## src/rtl/alu_sequencer.sv

```systemverilog
// alu_sequencer: multi-cycle control unit for the picoMIPS core.
// Fetches and latches the opcode, steers the ALU through execute,
// stretches multiply to MUL_CYCLES, runs the sw8 input handshake,
// evaluates branches from latched flags and drives PC/regfile strobes.
//
// Ports:
//   clk        in   system clock, rising edge
//   reset      in   asynchronous active-high reset
//   opcode     in   opcode field at current PC
//   alu_flags  in   live ALU flags {V,N,Z,C}
//   sw8        in   synchronised handshake switch
//   ir_load    out  instruction register load strobe
//   func       out  ALU function code
//   a_sel      out  ALU A input select
//   b_sel      out  ALU B input select
//   imm        out  ALU B takes the immediate
//   reg_we     out  register-file write enable
//   pc_incr    out  PC <= PC+1
//   pc_load    out  PC <= branch target
//   flags_q    out  latched {V,N,Z,C}
//   halted     out  core halted
//   illegal    out  sticky undefined-opcode indicator
module alu_sequencer #(
    parameter int MUL_CYCLES = 2,
    parameter int OPW        = 4
) (
    input  logic           clk,
    input  logic           reset,
    input  logic [OPW-1:0] opcode,
    input  logic [3:0]     alu_flags,
    input  logic           sw8,
    output logic           ir_load,
    output logic [2:0]     func,
    output logic [1:0]     a_sel,
    output logic [1:0]     b_sel,
    output logic           imm,
    output logic           reg_we,
    output logic           pc_incr,
    output logic           pc_load,
    output logic [3:0]     flags_q,
    output logic           halted,
    output logic           illegal
);

    // ALU function and input-select encodings (alucodes)
    localparam logic [2:0] RA     = 3'd0;
    localparam logic [2:0] RB     = 3'd1;
    localparam logic [2:0] RADD   = 3'd2;
    localparam logic [2:0] RSUB   = 3'd3;
    localparam logic [2:0] RMULL  = 3'd4;
    localparam logic [1:0] REG    = 2'd0;
    localparam logic [1:0] SW_7_0 = 2'd1;

    localparam logic [OPW-1:0] OP_NOP  = OPW'(0);
    localparam logic [OPW-1:0] OP_ADD  = OPW'(1);
    localparam logic [OPW-1:0] OP_ADDI = OPW'(2);
    localparam logic [OPW-1:0] OP_SUB  = OPW'(3);
    localparam logic [OPW-1:0] OP_SUBI = OPW'(4);
    localparam logic [OPW-1:0] OP_MUL  = OPW'(5);
    localparam logic [OPW-1:0] OP_MULI = OPW'(6);
    localparam logic [OPW-1:0] OP_MOV  = OPW'(7);
    localparam logic [OPW-1:0] OP_IN   = OPW'(8);
    localparam logic [OPW-1:0] OP_BEQ  = OPW'(9);
    localparam logic [OPW-1:0] OP_BNE  = OPW'(10);
    localparam logic [OPW-1:0] OP_HALT = OPW'(11);

    localparam logic [3:0] MUL_LOAD = 4'(MUL_CYCLES - 1);

    typedef enum logic [2:0] {
        S_FETCH,
        S_EXEC,
        S_MULW,
        S_INHI,
        S_INLO,
        S_HALT
    } state_t;

    state_t         state_q, state_d;
    logic [OPW-1:0] op_q, op_d;
    logic [3:0]     cnt_q, cnt_d;
    logic [3:0]     flags_d;
    logic           illegal_q, illegal_d;

    logic           ir_load_c, reg_we_c, pc_incr_c, pc_load_c;
    logic [2:0]     func_c;
    logic [1:0]     a_sel_c, b_sel_c;
    logic           imm_c;
    logic           active;

    always_ff @(posedge clk or posedge reset) begin
        if (reset) begin
            state_q   <= S_FETCH;
            op_q      <= '0;
            cnt_q     <= '0;
            flags_q   <= '0;
            illegal_q <= 1'b0;
        end else begin
            state_q   <= state_d;
            op_q      <= op_d;
            cnt_q     <= cnt_d;
            flags_q   <= flags_d;
            illegal_q <= illegal_d;
        end
    end

    // ALU steering, decoded only from the latched opcode
    assign active = (state_q == S_EXEC) || (state_q == S_MULW) ||
                    (state_q == S_INHI) || (state_q == S_INLO);

    always_comb begin
        func_c  = RA;
        a_sel_c = REG;
        b_sel_c = REG;
        imm_c   = 1'b0;
        if (active) begin
            case (op_q)
                OP_ADD:  func_c = RADD;
                OP_ADDI: begin
                    func_c = RADD;
                    imm_c  = 1'b1;
                end
                OP_SUB:  func_c = RSUB;
                OP_SUBI: begin
                    func_c = RSUB;
                    imm_c  = 1'b1;
                end
                OP_MUL:  func_c = RMULL;
                OP_MULI: begin
                    func_c = RMULL;
                    imm_c  = 1'b1;
                end
                OP_MOV:  func_c = RB;
                OP_IN:   a_sel_c = SW_7_0;
                default: ;
            endcase
        end
    end

    always_comb begin
        state_d   = state_q;
        op_d      = op_q;
        cnt_d     = cnt_q;
        flags_d   = flags_q;
        illegal_d = illegal_q;
        ir_load_c = 1'b0;
        reg_we_c  = 1'b0;
        pc_incr_c = 1'b0;
        pc_load_c = 1'b0;
        case (state_q)
            S_FETCH: begin
                ir_load_c = 1'b1;
                op_d      = opcode;
                state_d   = S_EXEC;
            end
            S_EXEC: begin
                state_d = S_FETCH;
                case (op_q)
                    OP_NOP: pc_incr_c = 1'b1;
                    OP_ADD, OP_ADDI, OP_SUB, OP_SUBI: begin
                        reg_we_c  = 1'b1;
                        pc_incr_c = 1'b1;
                        flags_d   = alu_flags;
                    end
                    OP_MOV: begin
                        reg_we_c  = 1'b1;
                        pc_incr_c = 1'b1;
                    end
                    OP_MUL, OP_MULI: begin
                        if (MUL_CYCLES == 1) begin
                            reg_we_c  = 1'b1;
                            pc_incr_c = 1'b1;
                        end else begin
                            cnt_d   = MUL_LOAD;
                            state_d = S_MULW;
                        end
                    end
                    OP_IN:   state_d = S_INHI;
                    OP_BEQ: begin
                        pc_load_c = flags_q[1];
                        pc_incr_c = ~flags_q[1];
                    end
                    OP_BNE: begin
                        pc_load_c = ~flags_q[1];
                        pc_incr_c = flags_q[1];
                    end
                    OP_HALT: state_d = S_HALT;
                    default: begin
                        pc_incr_c = 1'b1;
                        illegal_d = 1'b1;
                    end
                endcase
            end
            S_MULW: begin
                // EXEC already spent one cycle, so the decremented
                // count reaching zero marks the last execute cycle.
                cnt_d = cnt_q - 4'd1;
                if (cnt_d == 4'd0) begin
                    reg_we_c  = 1'b1;
                    pc_incr_c = 1'b1;
                    state_d   = S_FETCH;
                end
            end
            S_INHI: begin
                if (sw8) state_d = S_INLO;
            end
            S_INLO: begin
                if (!sw8) begin
                    reg_we_c  = 1'b1;
                    pc_incr_c = 1'b1;
                    state_d   = S_FETCH;
                end
            end
            S_HALT: ;
            default: state_d = S_FETCH;
        endcase
    end

    // Outputs are forced quiet while reset is held, independent of state
    assign ir_load = ir_load_c & ~reset;
    assign reg_we  = reg_we_c & ~reset;
    assign pc_incr = pc_incr_c & ~reset;
    assign pc_load = pc_load_c & ~reset;
    assign func    = reset ? RA : func_c;
    assign a_sel   = reset ? REG : a_sel_c;
    assign b_sel   = reset ? REG : b_sel_c;
    assign imm     = imm_c & ~reset;
    assign halted  = (state_q == S_HALT);
    assign illegal = illegal_q;

endmodule

```

## config.mk

```make
export PLATFORM = ihp-sg13g2
export DESIGN_NAME = alu_sequencer
export DESIGN_NICKNAME = d
export VERILOG_FILES = /design/src/rtl/alu_sequencer.sv
export SDC_FILE = /design/constraint.sdc
export NUM_CORES = 1
export LEC_CHECK = 0
export ABC_CLOCK_PERIOD_IN_PS = 900
export BUFFER_PORTS_ARGS = -buffer_cell sg13g2_buf_2
export CORE_UTILIZATION = 48
export CTS_CLUSTER_DIAMETER = 30
export CTS_CLUSTER_SIZE = 7
export DETAILED_ROUTE_END_ITERATION = 6
export GPL_TIMING_DRIVEN = 0
export PLACE_DENSITY = 0.86
export SLEW_MARGIN = 10
export SYNTH_ARGS = -nofsm -noshare
export SYNTH_HDL_FRONTEND = slang
export SYNTH_SLANG_ARGS = --single-unit
```

## constraint.sdc

```tcl
create_clock -name clk -period 0.9 [get_ports clk]
set_input_delay 0.09 -clock clk [delete_from_list [all_inputs] [get_ports clk]]
set_output_delay 0.09 -clock clk [all_outputs]
set_load 0.02 [all_outputs]
```

## ihp-sg13g2_excerpts/config.mk

```make
# From ihp-sg13g2/config.mk (excerpt)
# A value set with ?= is a default, which the design's own settings replace.
export DONT_USE_CELLS += \
sg13g2_lgcp_1 \
sg13g2_sighold \
sg13g2_slgcp_1 \
sg13g2_dfrbp_2
export MIN_ROUTING_LAYER    ?= Metal2
export MAX_ROUTING_LAYER    ?= Metal5
```

## ihp-sg13g2_excerpts/tech.lef

```lef
# From ihp-sg13g2/lef/sg13g2_tech.lef (excerpt)
LAYER Metal2
  TYPE ROUTING ;
  DIRECTION VERTICAL ;
  PITCH 0.48 ;
  WIDTH 0.20 ;
END Metal2
LAYER Metal3
  TYPE ROUTING ;
  DIRECTION HORIZONTAL ;
  PITCH 0.42 ;
  WIDTH 0.20 ;
END Metal3
LAYER Metal4
  TYPE ROUTING ;
  DIRECTION VERTICAL ;
  PITCH 0.48 ;
  WIDTH 0.20 ;
END Metal4
LAYER Metal5
  TYPE ROUTING ;
  DIRECTION HORIZONTAL ;
  PITCH 0.42 ;
  WIDTH 0.20 ;
END Metal5
# From ihp-sg13g2/lef/sg13g2_stdcell.lef (excerpt)
SITE CoreSite
  CLASS CORE ;
  SIZE 0.48 BY 3.78 ;
END CoreSite
```

## ihp-sg13g2_excerpts/setRC.tcl

```tcl
# From ihp-sg13g2/setRC.tcl (excerpt)
# kohm/um and pF/um, for estimates until the routed wires are extracted.
set_layer_rc -layer Metal2 -resistance 2.53519E-03 -capacitance 1.69121E-04
set_layer_rc -layer Metal3 -resistance 1.54329E-03 -capacitance 1.82832E-04
set_layer_rc -layer Metal4 -resistance 6.31424E-04 -capacitance 1.66454E-04
set_layer_rc -layer Metal5 -resistance 6.84051E-04 -capacitance 8.57431E-05
set_wire_rc -signal -resistance 2.07259E-03 -capacitance 1.73072E-04
set_wire_rc -clock -resistance 2.48603E-03 -capacitance 1.44812E-04
```

## ihp-sg13g2_excerpts/cells.lib

```liberty
/* Parts of the Liberty data used for synthesis and timing (excerpt, values as in the source).
   Cells: for some kinds of gate, the type with the most total area after synthesis of run 1. Some
   cells of the worst setup path after layout of run 1 are included. Delay tables are given for some
   arcs of that path. Everything else is left out. */
/* ihp-sg13g2/lib/sg13g2_stdcell_typ_1p20V_25C.lib */
library (sg13g2_stdcell_typ_1p20V_25C) {
  delay_model : table_lookup;
  capacitive_load_unit (1,pf);
  leakage_power_unit : "1pW";
  time_unit : "1ns";
  voltage_unit : "1V";
  nom_temperature : 25;
  nom_voltage : 1.2;
  operating_conditions (sg13g2_stdcell_typ_1p20V_25C) {
    process : 1;
    temperature : 25;
    voltage : 1.2;
  }
  lu_table_template (TIMING_DELAY_7x7ds1) {
    variable_1 : input_net_transition;
    variable_2 : total_output_net_capacitance;
  }
  cell (sg13g2_buf_8) {
    area : 23.5872;
    pin (X) {
      direction : "output";
      function : "A";
      timing () {
        related_pin : "A";
        timing_sense : positive_unate;
        timing_type : combinational;
        cell_fall (TIMING_DELAY_7x7ds1) {
          index_1 ("0.0186, 0.0966, 0.174, 0.3294, 0.6408, 1.263, 2.5074");
          index_2 ("0.001, 0.1872, 0.312, 0.5184, 0.864, 1.44, 2.4");
          values ( \
            "0.0630408, 0.128584, 0.164302, 0.222447, 0.319423, 0.480942, 0.749679", \
            "0.100198, 0.166951, 0.202729, 0.260967, 0.357986, 0.519298, 0.787991", \
            "0.124937, 0.193854, 0.229647, 0.287936, 0.384826, 0.546217, 0.814808", \
            "0.160674, 0.234479, 0.270332, 0.328381, 0.425315, 0.58644, 0.855168", \
            "0.209615, 0.292884, 0.329405, 0.386781, 0.483137, 0.643491, 0.912004", \
            "0.270826, 0.368124, 0.405768, 0.465241, 0.5607, 0.720198, 0.98756", \
            "0.347584, 0.465706, 0.509064, 0.569767, 0.666411, 0.82741, 1.09411" \
          );
        }
      }
    }
    pin (A) {
      direction : "input";
      capacitance : 0.00856578;
      rise_capacitance : 0.00870885;
      fall_capacitance : 0.00842272;
    }
  }
  cell (sg13g2_dfrbpq_1) {
    area : 48.9888;
    cell_leakage_power : 510.516;
    pin (Q) {
      direction : "output";
      function : "IQ";
    }
    pin (CLK) {
      direction : "input";
      capacitance : 0.00276968;
      rise_capacitance : 0.00296935;
      fall_capacitance : 0.00253673;
    }
    pin (D) {
      direction : "input";
      capacitance : 0.00141962;
      rise_capacitance : 0.00140953;
      fall_capacitance : 0.00142972;
    }
    pin (RESET_B) {
      direction : "input";
      capacitance : 0.00508666;
      rise_capacitance : 0.00509659;
      fall_capacitance : 0.00507838;
    }
    ff (IQ,IQN) {
      clear : "RESET_B'";
      clocked_on : "CLK";
      next_state : "D";
    }
  }
  cell (sg13g2_mux2_1) {
    area : 18.144;
    cell_leakage_power : 246.339;
    pin (X) {
      direction : "output";
      function : "(!S*A0)+(S*A1)";
    }
    pin (A0) {
      direction : "input";
      capacitance : 0.00278055;
      rise_capacitance : 0.00282301;
      fall_capacitance : 0.00273808;
    }
    pin (A1) {
      direction : "input";
      capacitance : 0.00288461;
      rise_capacitance : 0.0029269;
      fall_capacitance : 0.00284232;
    }
    pin (S) {
      direction : "input";
      capacitance : 0.00505031;
      rise_capacitance : 0.00509659;
      fall_capacitance : 0.00500403;
    }
  }
  cell (sg13g2_nand2_2) {
    area : 10.8864;
    pin (Y) {
      direction : "output";
      function : "!(A*B)";
      timing () {
        related_pin : "B";
        timing_sense : negative_unate;
        timing_type : combinational;
        cell_fall (TIMING_DELAY_7x7ds1) {
          index_1 ("0.0186, 0.0966, 0.174, 0.3294, 0.6408, 1.263, 2.5074");
          index_2 ("0.001, 0.0468, 0.078, 0.1296, 0.216, 0.36, 0.6");
          values ( \
            "0.0335398, 0.133185, 0.199677, 0.309473, 0.493418, 0.799786, 1.31017", \
            "0.0573555, 0.170153, 0.237361, 0.347459, 0.53152, 0.838136, 1.34871", \
            "0.0707263, 0.201703, 0.271956, 0.383336, 0.567648, 0.874229, 1.38559", \
            "0.0874377, 0.253501, 0.332187, 0.450887, 0.638709, 0.946017, 1.45676", \
            "0.109149, 0.33448, 0.431088, 0.567201, 0.771483, 1.08904, 1.60204", \
            "0.141235, 0.454795, 0.580609, 0.752435, 0.993675, 1.34648, 1.8855", \
            "0.190172, 0.620193, 0.797667, 1.02807, 1.33693, 1.76615, 2.37824" \
          );
        }
      }
    }
    pin (A) {
      direction : "input";
      capacitance : 0.00559162;
      rise_capacitance : 0.00568422;
      fall_capacitance : 0.00549903;
    }
    pin (B) {
      direction : "input";
      capacitance : 0.00571313;
      rise_capacitance : 0.00595231;
      fall_capacitance : 0.00547395;
    }
  }
  cell (sg13g2_nand2b_1) {
    area : 9.072;
    cell_leakage_power : 128.618;
    pin (Y) {
      direction : "output";
      function : "!(!A_N*B)";
    }
    pin (A_N) {
      direction : "input";
      capacitance : 0.00224218;
      rise_capacitance : 0.0022721;
      fall_capacitance : 0.00221226;
    }
    pin (B) {
      direction : "input";
      capacitance : 0.00302537;
      rise_capacitance : 0.00314371;
      fall_capacitance : 0.00290704;
    }
  }
  cell (sg13g2_nor2_1) {
    area : 7.2576;
    cell_leakage_power : 82.9235;
    pin (Y) {
      direction : "output";
      function : "!(A+B)";
    }
    pin (A) {
      direction : "input";
      capacitance : 0.00304068;
      rise_capacitance : 0.00301218;
      fall_capacitance : 0.00306918;
    }
    pin (B) {
      direction : "input";
      capacitance : 0.00291906;
      rise_capacitance : 0.00299277;
      fall_capacitance : 0.00284534;
    }
  }
  cell (sg13g2_o21ai_1) {
    area : 9.072;
    cell_leakage_power : 126.64;
    pin (Y) {
      direction : "output";
      function : "!((A1+A2)*B1)";
    }
    pin (A1) {
      direction : "input";
      capacitance : 0.00337155;
      rise_capacitance : 0.00346418;
      fall_capacitance : 0.00327892;
    }
    pin (A2) {
      direction : "input";
      capacitance : 0.0033406;
      rise_capacitance : 0.00352754;
      fall_capacitance : 0.00315366;
    }
    pin (B1) {
      direction : "input";
      capacitance : 0.00320963;
      rise_capacitance : 0.00329962;
      fall_capacitance : 0.00311964;
    }
  }
}
```

-- Use of the excerpt's cells after synthesis of run 1
- cells by type (library cell ; number ; area of all instances (µm²)):
    dfrbpq_1 ; 16 ; 783.8
    mux2_1 ; 5 ; 90.7
    o21ai_1 ; 10 ; 90.7
    nand2b_1 ; 9 ; 81.6
    nor2_1 ; 10 ; 72.6
    buf_8 ; 1 ; 23.6
    nand2_2 ; 1 ; 10.9
    other types (25) ; 68 ; 707.6
    total ; 120 ; 1861.5

-- Worst setup path after layout of run 1, arc by arc
With extracted wires. A load is pins plus wire; the timer also models wire resistance, so a delay can differ from the table's value at that load.
- path type: register -> output
- clock arrival at the launching flip-flop: 0.1924 ns
- arc by arc (library cell ; timing arc ; edge in and out ; input wire delay (ns) ; input slew (ns) ; load (pF) ; arc delay (ns)):
    dfrbpq_2 ; CLK to Q ; rise to fall ; 0.0000 ; 0.0593 ; 0.0134 ; 0.2032
    buf_8 ; A to X ; fall to fall ; 0.0001 ; 0.0337 ; 0.0143 ; 0.0749
    o21ai_1 ; A2 to Y ; fall to rise ; 0.0001 ; 0.0214 ; 0.0084 ; 0.1116
    nor2b_2 ; B_N to Y ; rise to rise ; 0.0001 ; 0.1143 ; 0.0126 ; 0.1568
    nand2_2 ; B to Y ; rise to fall ; 0.0001 ; 0.0689 ; 0.0245 ; 0.1044
    nor4_2 ; B to Y ; fall to rise ; 0.0003 ; 0.1142 ; 0.0076 ; 0.1757
    buf_2 ; A to X ; rise to rise ; 0.0001 ; 0.1280 ; 0.0228 ; 0.1374
- data arrival time: 1.1575 ns
- required time: 0.8100 ns
- slack: -0.3475 ns

==> reports/results.txt, run 1 <==
FF/Latch Area: 795 µm²
Cells after Synth: 120
Layout Nets: 193
TritonRoute pass-1 iters: 5
FP Rows: 16
Starting Density: 49.7%
Max clock buf depth: 2
Port Buf Inserts: 25
Status: complete, but fails checks
Psw: 1.71 mW
Metal3 routed WL: 1830 µm
DIE HEIGHT: 97.3 µm
Delay-heaviest family, CP: simple AND/OR/NAND/NOR gates
Hold Vio Cnt, Final: 0
Register area share after synthesis: 42.1%
RSZ-0062 raised after global routing: true
Final setup viols: 20
Power density over cell area: 1780 nW/µm²
Max VDD drop: 10,300 µV
Core ar.: 3740 µm²
Largest net degree at the start of global routing: 9
Kind of critical path: register to output pin
Clock root cell: buf_2
Fin Setup TNS: -3.43 ns
DR iter-0 viols: 119
Register share of total power: 36.4%
Min Tclk post-route: 1.25 ns
Slew @ Worst Pin: 0.226 ns
Io pins: 29
GRT Overall Usage: 6.62%
Synth cell types: 32
Slew HR: 91.0%
Int Pwr: 2.96 mW
Switching Share: 36.7%
Worst hold-check path type: primary input to register
Comb pwr share: 57.9%
Htree depth: 2
Pleak: 91.7 nW
Max-fanout violation count: 0
Sink Count: 16
Multi-input gate area: 1040 µm²
Final hold slack: 0.0488 ns
Compound-gate portion of the synthesized area: 10.1%
Multiplexer area fraction after synthesis: 5.95%
Routed WL per cell: 25.7 µm
DRC violations left: 0
Crit path capture type: output pin
Crit-path max FO: 4
Syn_area_per_cell: 15.5 µm²
Post-DP HPWL: 3140 µm
Wirelength, routed: 4630 µm
DIE WIDTH: 97.3 µm
Worst path slowest cell: dfrbpq_2
Final GP Congestion: 0.515
Post-DRT Antenna Nets: 0
Clk slew on worst S/H paths: 0.06 ns
Max Slew Vio Count: 0
First-pass GRT wire length: 6730 µm
Main combinational cell family by area after synthesis: simple AND/OR/NAND/NOR gates
Share of layout cells above drive strength 1: 42.8%
Part of the cycle the worst path needs: 139%
Clock Power Share: 5.8%
Metal2 wire length: 2470 µm
TritonCTS clock tree: done
Via density: 6.26
CP required: 0.81 ns
Tap cells: 0
DR vias: 1,127
Yosys reg bits: 16
Worst clock skew: 0.0122 ns
Simple-Gate Fraction of Synth Area: 28.6%
Violated checks: setup timing
Critical path buffer and inverter count: 2
Worst Slack Setup Final: -0.347 ns
Antenna violations before repair: 0
Fmax achieved: 802 MHz
XOR/XNOR share of the synthesized area: 3.90%
Syn-to-layout area delta: 40.7%
Netlist Area Pre-Place: 1860 µm²
Highest routed layer: Metal5
Die area: 9460 µm²
Cell Chain, Critical Path: buf_8 > o21ai_1 > nor2b_2 > nand2_2 > nor4_2 > buf_2
Max-Cap Viols: 0
Antenna diodes: 0
FILL cells: 179
Cts hold-fix bufs: 0
Arr. time, crit path: 1.16 ns
Critical path startpoint category: register
Num CTS Buffers: 5
Vias in the first global route: 1,051
Worst-skew pair later-pin latency: 0.19 ns
Max stage delay on crit path: 0.20 ns
Synth warn: 1
Grt total ovfl: 0
WL Metal4: 303 µm
## worst paths after layout
| path | slack [ns] | cells past startpoint | to | start |
|---|---|---|---|---|
| hold reg to reg | 0.29 | 1 | illegal | illegal |
| setup / recovery | -0.35 | 6 | a_sel[0] | state_q[1] |
| setup reg to reg | -0.17 | 5 | cnt_q[0] | op_q[1] |
| max in group asynchronous | 0.30 | 4 | flags_q[1] | reset |
| min in group asynchronous | 0.31 | 3 | op_q[2] | reset |
| hold / removal | 0.05 | 3 | op_q[1] | opcode[1] |
## synth_stat cells (all sizes together)
master | number | share of area, %
buf | 8 | 6.9
nand2b | 9 | 4.4
mux2 | 6 | 5.9
nand3 | 4 | 1.9
a221oi | 2 | 1.6
dfrbpq | 16 | 42
or3 | 1 | 0.68
xor2 | 1 | 0.78
a21oi | 5 | 2.4
and4 | 1 | 0.78
nor2 | 12 | 5.1
nor4 | 5 | 2.9
nand3b | 1 | 0.68
o21ai | 10 | 4.9
a21o | 1 | 0.68
nor3 | 8 | 4.7
nand2 | 11 | 4.5
nor2b | 3 | 1.5
and2 | 2 | 0.97
xnor2 | 4 | 3.1
or2 | 1 | 0.49
tielo | 1 | 0.39
inv | 7 | 2.0
a22oi | 1 | 0.58
## cells by family (layout without fill, tap and decap cells)
family	after synthesis	after routing
xor gates and xnor gates	5	5
other	1	3
muxes	6	6
AOI/OAI and AO/OA	19	19
DFF	16	16
buffers and inverters	15	73
and+or+nand+nor	58	58
## layer usage
layer	up-vias	GRT usage, %
Metal2	522	18.1
Metal5	-	0
Metal1	534	-
Metal3	64	9.18
Metal4	7	0.529
## area by class of cell
type,count,area share [%]
Tie cell,3,0.831
Inverter,7,1.52
Sequential cell,16,30.3
Multi-Input combinational cell,88,39.6
Timing Repair Buffer,54,22.4
Buffer,7,3.53
Clock buffer,5,1.73
## sequential cells by signal (all words and copies together) (netlist names)
register,count
flags_q,4
cnt_q,4
illegal,1
state_q,3
op_q,4
## timing repair
action	CTS	global route
setup buffers	11	11
setup endpoints to repair	21	21
pin swaps	10	19
resized for setup	26	27
## stage by stage
step           utilization [%]  total power [mW]  setup slack [ns]  cell area (µm²)  std cells
2_1_floorplan                -              3.02           -0.0886             1880        122
3_3_place_gp              56.2              3.42            -0.261             2100        147
3_5_place_dp              57.7              3.58            -0.328             2160        155
4_1_cts                   65.3              4.32            -0.385             2440        171
5_1_grt                   70.0              4.91            -0.402             2620        180
6_report                  70.0              4.67            -0.347             2620        180
## cells in the final DEF, fill, tap and decap left out, types with 4 or more instances in the layout
master,netlist,layout
nand2_1,10,8
nor4_2,0,5
nor2_1,10,6
nor3_2,2,6
dfrbpq_2,0,6
buf_2,1,31
xnor2_1,4,4
dfrbpq_1,16,10
inv_1,7,6
o21ai_1,10,10
nand3_1,4,4
buf_8,1,8
nand2b_1,9,7
buf_1,3,23
nor2_2,2,6
mux2_1,5,5
## power groups by stage
stage	clock network [mW]	logic [mW]	registers [mW]
CTS	0.276	2.39	1.66
global placement	0	1.78	1.64
floorplan	0	1.34	1.68
finish	0.269	2.70	1.70
global route	0.301	2.88	1.73
detailed placement	0	1.92	1.66
## tightest hold or removal path: cells and delay by family
family | cells | cell delay [ns]
simple gates | 1 | 0.03
buf+inv | 1 | 0.06
compound gates | 1 | 0.04
Power figures use the tool's default switching activity.
==> inputs of run 2 (changes only) <==
--- a/config.mk
+++ b/config.mk
@@ -13,6 +13,7 @@
 export DETAILED_ROUTE_END_ITERATION = 6
 export GPL_TIMING_DRIVEN = 0
 export PLACE_DENSITY = 0.86
+export SKIP_LAST_GASP = 1
 export SLEW_MARGIN = 10
 export SYNTH_ARGS = -nofsm -noshare
 export SYNTH_HDL_FRONTEND = slang
==> reports/results.txt, run 2 (same netlist as run 1, synthesis figures left out) <==
Num CTS Buffers: 5
Antenna violations before repair: 0
Post-DRT Antenna Nets: 0
Reg2reg start: op_q[1]
DR vias: 1,106
CP required: 0.81 ns
Io pins: 29
Status: complete, but fails checks
Worst clock skew: 0.0134 ns
Final hold slack: 0.0468 ns
RR Endpoint: cnt_q[0]
Part of the cycle the worst path needs: 139%
Routed WL per cell: 25.5 µm
Post-DP HPWL: 3140 µm
Sink Count: 16
Largest net degree at the start of global routing: 9
Htree depth: 2
Slew HR: 91.1%
Final setup viols: 20
Max-Cap Viols: 0
Layout Nets: 193
Wirelength, routed: 4590 µm
Cts hold-fix bufs: 0
Antenna diodes: 0
Max clock buf depth: 2
Most common cell after layout, fill and taps aside: buf_2
DRC violations left: 0
Starting Density: 49.7%
CP endpoint: a_sel[0]
Clk slew on worst S/H paths: 0.06 ns
Highest routed layer: Metal5
Worst Reg2Reg Path Length in Cells: 5
Most frequent cells in the layout: 30 x buf_2, 24 x buf_1, 10 x o21ai_1, 10 x dfrbpq_1, 9 x nand2_1
Final GP Congestion: 0.515
TritonRoute pass-1 iters: 5
Flop2flop setup slack: -0.18 ns
FP Rows: 16
Min Tclk post-route: 1.25 ns
Tap cells: 0
Grt total ovfl: 0
WL Metal4: 340 µm
First-pass GRT wire length: 6730 µm
Metal3 routed WL: 1810 µm
Pleak: 92.3 nW
Worst-skew pair later-pin latency: 0.19 ns
Kind of critical path: register to output pin
Max Slew Vio Count: 0
Power density over cell area: 1780 nW/µm²
DIE WIDTH: 97.3 µm
Crit-path max FO: 4
Slew @ Worst Pin: 0.223 ns
Final core utilization: 69.7%
Top flop regs: cnt_q: 4 flops, flags_q: 4 flops, op_q: 4 flops
Critical path startpoint category: register
Worst Slack Setup Final: -0.348 ns
Hold Path Origin: opcode[1]
Max VDD drop: 10,400 µV
Vias in the first global route: 1,051
Fin Setup TNS: -3.55 ns
Violated checks: setup timing
Crit path capture type: output pin
Clock root cell: buf_2
Fmax achieved: 801 MHz
Port Buf Inserts: 25
Share of layout cells above drive strength 1: 41.1%
Metal2 wire length: 2430 µm
Via density: 6.14
DR iter-0 viols: 199
RSZ-0062 raised after global routing: true
TritonCTS clock tree: done
Die area: 9460 µm²
DIE HEIGHT: 97.3 µm
FILL cells: 179
Worst Setup SP: state_q[1]
Core ar.: 3740 µm²
Arr. time, crit path: 1.16 ns
GRT Overall Usage: 6.62%
Syn-to-layout area delta: 40.3%
Max-fanout violation count: 0
Hold Vio Cnt, Final: 0
Worst hold-check path type: primary input to register
-- run 2: worst min-delay path by stage --
stage | endpoint | slack, ns | depth (start not counted)
after floorplan | op_q[1] | 0.19 | 2
after global placement | op_q[1] | 0.25 | 3
after detailed placement | op_q[2] | 0.25 | 3
after CTS | op_q[1] | 0.05 | 3
after global routing | op_q[1] | 0.04 | 3
final | op_q[1] | 0.05 | 3
-- run 2: power breakdown --
part / switching, mW / internal (mW) / total (mW)
clock network: 0.160 / 0.110 / 0.270
registers: 0.231 / 1.47 / 1.70
logic: 1.31 / 1.37 / 2.67
total: 1.70 / 2.94 / 4.64
-- run 2: per-layer routing --
metal | GRT usage, % | up-vias
Metal4 | 0.529 | 2
Metal1 | - | 536
Metal3 | 9.18 | 59
Metal5 | 0 | -
Metal2 | 18.1 | 509
-- run 2: cell type report --
type                    instances  area (µm²)  area share, %
clock buffers                   5        45.4           1.74
tie cells                       3        21.8          0.834
multi-input cells              88        1030           39.5
flip-flops and latches         16         795           30.4
plain buffers                   7        92.5           3.54
repair buffers                 54         586           22.4
inverters                       7        39.9           1.53
-- run 2: per-stage QoR --
stage / cell area [µm²] / std cells / setup WS, ns / power [mW]
floorplan: 1880 / 122 / -0.0886 / 3.02
global placement: 2100 / 147 / -0.261 / 3.42
detailed placement: 2160 / 155 / -0.328 / 3.58
CTS: 2440 / 171 / -0.385 / 4.32
global route: 2610 / 180 / -0.402 / 4.89
finish: 2610 / 180 / -0.348 / 4.64
-- run 2: what timing repair did --
| item | CTS | global route |
|---|---|---|
| resized for setup | 26 | 24 |
| setup endpoints to repair | 21 | 21 |
| setup buffers | 11 | 11 |
| pin swaps | 10 | 18 |
-- run 2: critical path, stage by stage, from the launching register on --
cell and delay (ns):
dfrbpq_2 0.20, buf_8 0.07, o21ai_1 0.11, nor2b_2 0.16, nand2_2 0.10, nor4_2 0.18
buf_2 0.14
==> inputs of run 3 (changes only) <==
--- a/config.mk
+++ b/config.mk
@@ -12,9 +12,11 @@
 export CTS_CLUSTER_SIZE = 7
 export DETAILED_ROUTE_END_ITERATION = 6
 export GPL_TIMING_DRIVEN = 0
+export MAX_ROUTING_LAYER = Metal4
 export PLACE_DENSITY = 0.86
 export SKIP_LAST_GASP = 1
 export SLEW_MARGIN = 10
 export SYNTH_ARGS = -nofsm -noshare
 export SYNTH_HDL_FRONTEND = slang
 export SYNTH_SLANG_ARGS = --single-unit
+export TNS_END_PERCENT = 50
==> reports/results.txt, run 3 (same netlist as run 1, synthesis figures left out) <==
Max Slew Vio Count: 0
Hold Path Origin: opcode[1]
Design area: 2700 µm²
Starting Density: 49.7%
Placed Area: 2160 µm²
Die area: 9460 µm²
Hold Vio Cnt, Final: 0
Flop2flop setup slack: -0.18 ns
Final setup viols: 21
Share of layout cells above drive strength 1: 38.6%
Reg2reg start: state_q[1]
Layout Nets: 202
Status: complete, but fails checks
Most common cell after layout, fill and taps aside: buf_1
Part of the cycle the worst path needs: 138%
Final Power: 4.81 mW
Htree depth: 2
Grt total ovfl: 0
Top flop regs: cnt_q: 4 flops, flags_q: 4 flops, op_q: 4 flops
Post-DP HPWL: 3140 µm
Clk slew on worst S/H paths: 0.06 ns
DRC violations left: 0
Tap cells: 0
GRT Overall Usage: 9.28%
Pleak: 91.1 nW
WHS Path Cells: 3
Vias in the first global route: 1,051
FP Rows: 16
Worst hold-check path type: primary input to register
Delay-heaviest family, CP: buffers and inverters
Kind of critical path: register to output pin
Min Tclk post-route: 1.24 ns
Violated checks: setup timing
Largest net degree at the start of global routing: 9
Final hold slack: 0.0518 ns
DIE WIDTH: 97.3 µm
Via density: 6.14
Fin Setup TNS: -4.07 ns
RR Endpoint: state_q[0]
Syn-to-layout area delta: 45.1%
FILL cells: 163
Max-fanout violation count: 0
Worst-skew pair later-pin latency: 0.19 ns
DR iter-0 viols: 187
Routed WL per cell: 26.3 µm
Fmax achieved: 806 MHz
Slew HR: 91.3%
Hold endpoint: op_q[1]
Critical path buffer and inverter count: 4
Most frequent cells in the layout: 32 x buf_1, 30 x buf_2, 11 x dfrbpq_1, 10 x o21ai_1, 9 x buf_8
Max-Cap Viols: 0
Power density over cell area: 1780 nW/µm²
Crit path capture type: output pin
Wirelength, routed: 4970 µm
DIE HEIGHT: 97.3 µm
Arr. time, crit path: 1.15 ns
Worst clock skew: 0.0127 ns
Antenna violations before repair: 0
Final core utilization: 72.1%
RSZ-0062 raised after global routing: true
Antenna diodes: 0
Crit-path max FO: 6
Port Buf Inserts: 25
Sink Count: 16
Clock root cell: buf_2
Post-DRT Antenna Nets: 0
Critical path startpoint category: register
Crit path top cell by count: buf_8
Max stage delay on crit path: 0.20 ns
First-pass GRT wire length: 6780 µm
Max VDD drop: 8020 µV
Core ar.: 3740 µm²
CP required: 0.81 ns
Slew @ Worst Pin: 0.219 ns
TritonCTS clock tree: done
TritonRoute pass-1 iters: 4
Io pins: 29
DR vias: 1,161
Cell Chain, Critical Path: buf_8 > buf_8 > buf_16 > nand2b_1 > nor3_2 > a221oi_1 > a21oi_2 > buf_8
Num CTS Buffers: 5
Final GP Congestion: 0.647
Max clock buf depth: 2
Worst path slowest cell: dfrbpq_2
Worst Slack Setup Final: -0.340 ns
Worst Reg2Reg Path Length in Cells: 10
-- run 3: timing repair --
| action | in CTS | in global routing |
|---|---|---|
| hold buffers | 0 | 0 |
| resized for setup | 17 | 33 |
| pin swaps | 9 | 18 |
| setup endpoints to repair | 21 | 24 |
| setup buffers | 8 | 23 |
-- run 3: power by group --
part	total (mW)	switching (mW)	internal, mW
Sequential	1.69	0.223	1.46
Combinational	2.86	1.37	1.49
Clock	0.267	0.157	0.110
-- run 3: worst max-delay path by stage --
stage	cells past startpoint	from	end
finish	8	state_q[1]	pc_incr
floorplan	5	state_q[1]	a_sel[0]
global route	6	state_q[2]	pc_incr
detailed placement	7	state_q[1]	a_sel[0]
CTS	7	state_q[1]	a_sel[0]
global placement	5	reset	a_sel[0]
-- run 3: through the flow --
stage | worst slack, ns | instances
detailed placement | -0.328 | 155
global placement | -0.261 | 147
floorplan | -0.0886 | 122
CTS | -0.390 | 168
finish | -0.340 | 189
global route | -0.423 | 189
-- run 3: tightest hold or removal path, delay by kind of cell --
family	cells	cell delay, ns
buffers and inverters	1	0.06
AO/OA/AOI/OAI	1	0.04
AND/OR/NAND/NOR	1	0.03
-- run 3: per-layer routing --
layer	wire length (µm)	GRT usage, %
Metal3	1860	9.06
Metal2	2650	18.4
Metal5	0	-
Metal4	458	0.476
-- run 3: final cells by class --
type	count	area (µm²)	area share [%]
Multi-Input combinational cell	88	1010	37.4
Sequential cell	16	793	29.3
Timing Repair Buffer	63	699	25.9
Buffer	7	92.5	3.43
Clock buffer	5	45.4	1.68
Inverter	7	39.9	1.48
Tie cell	3	21.8	0.806
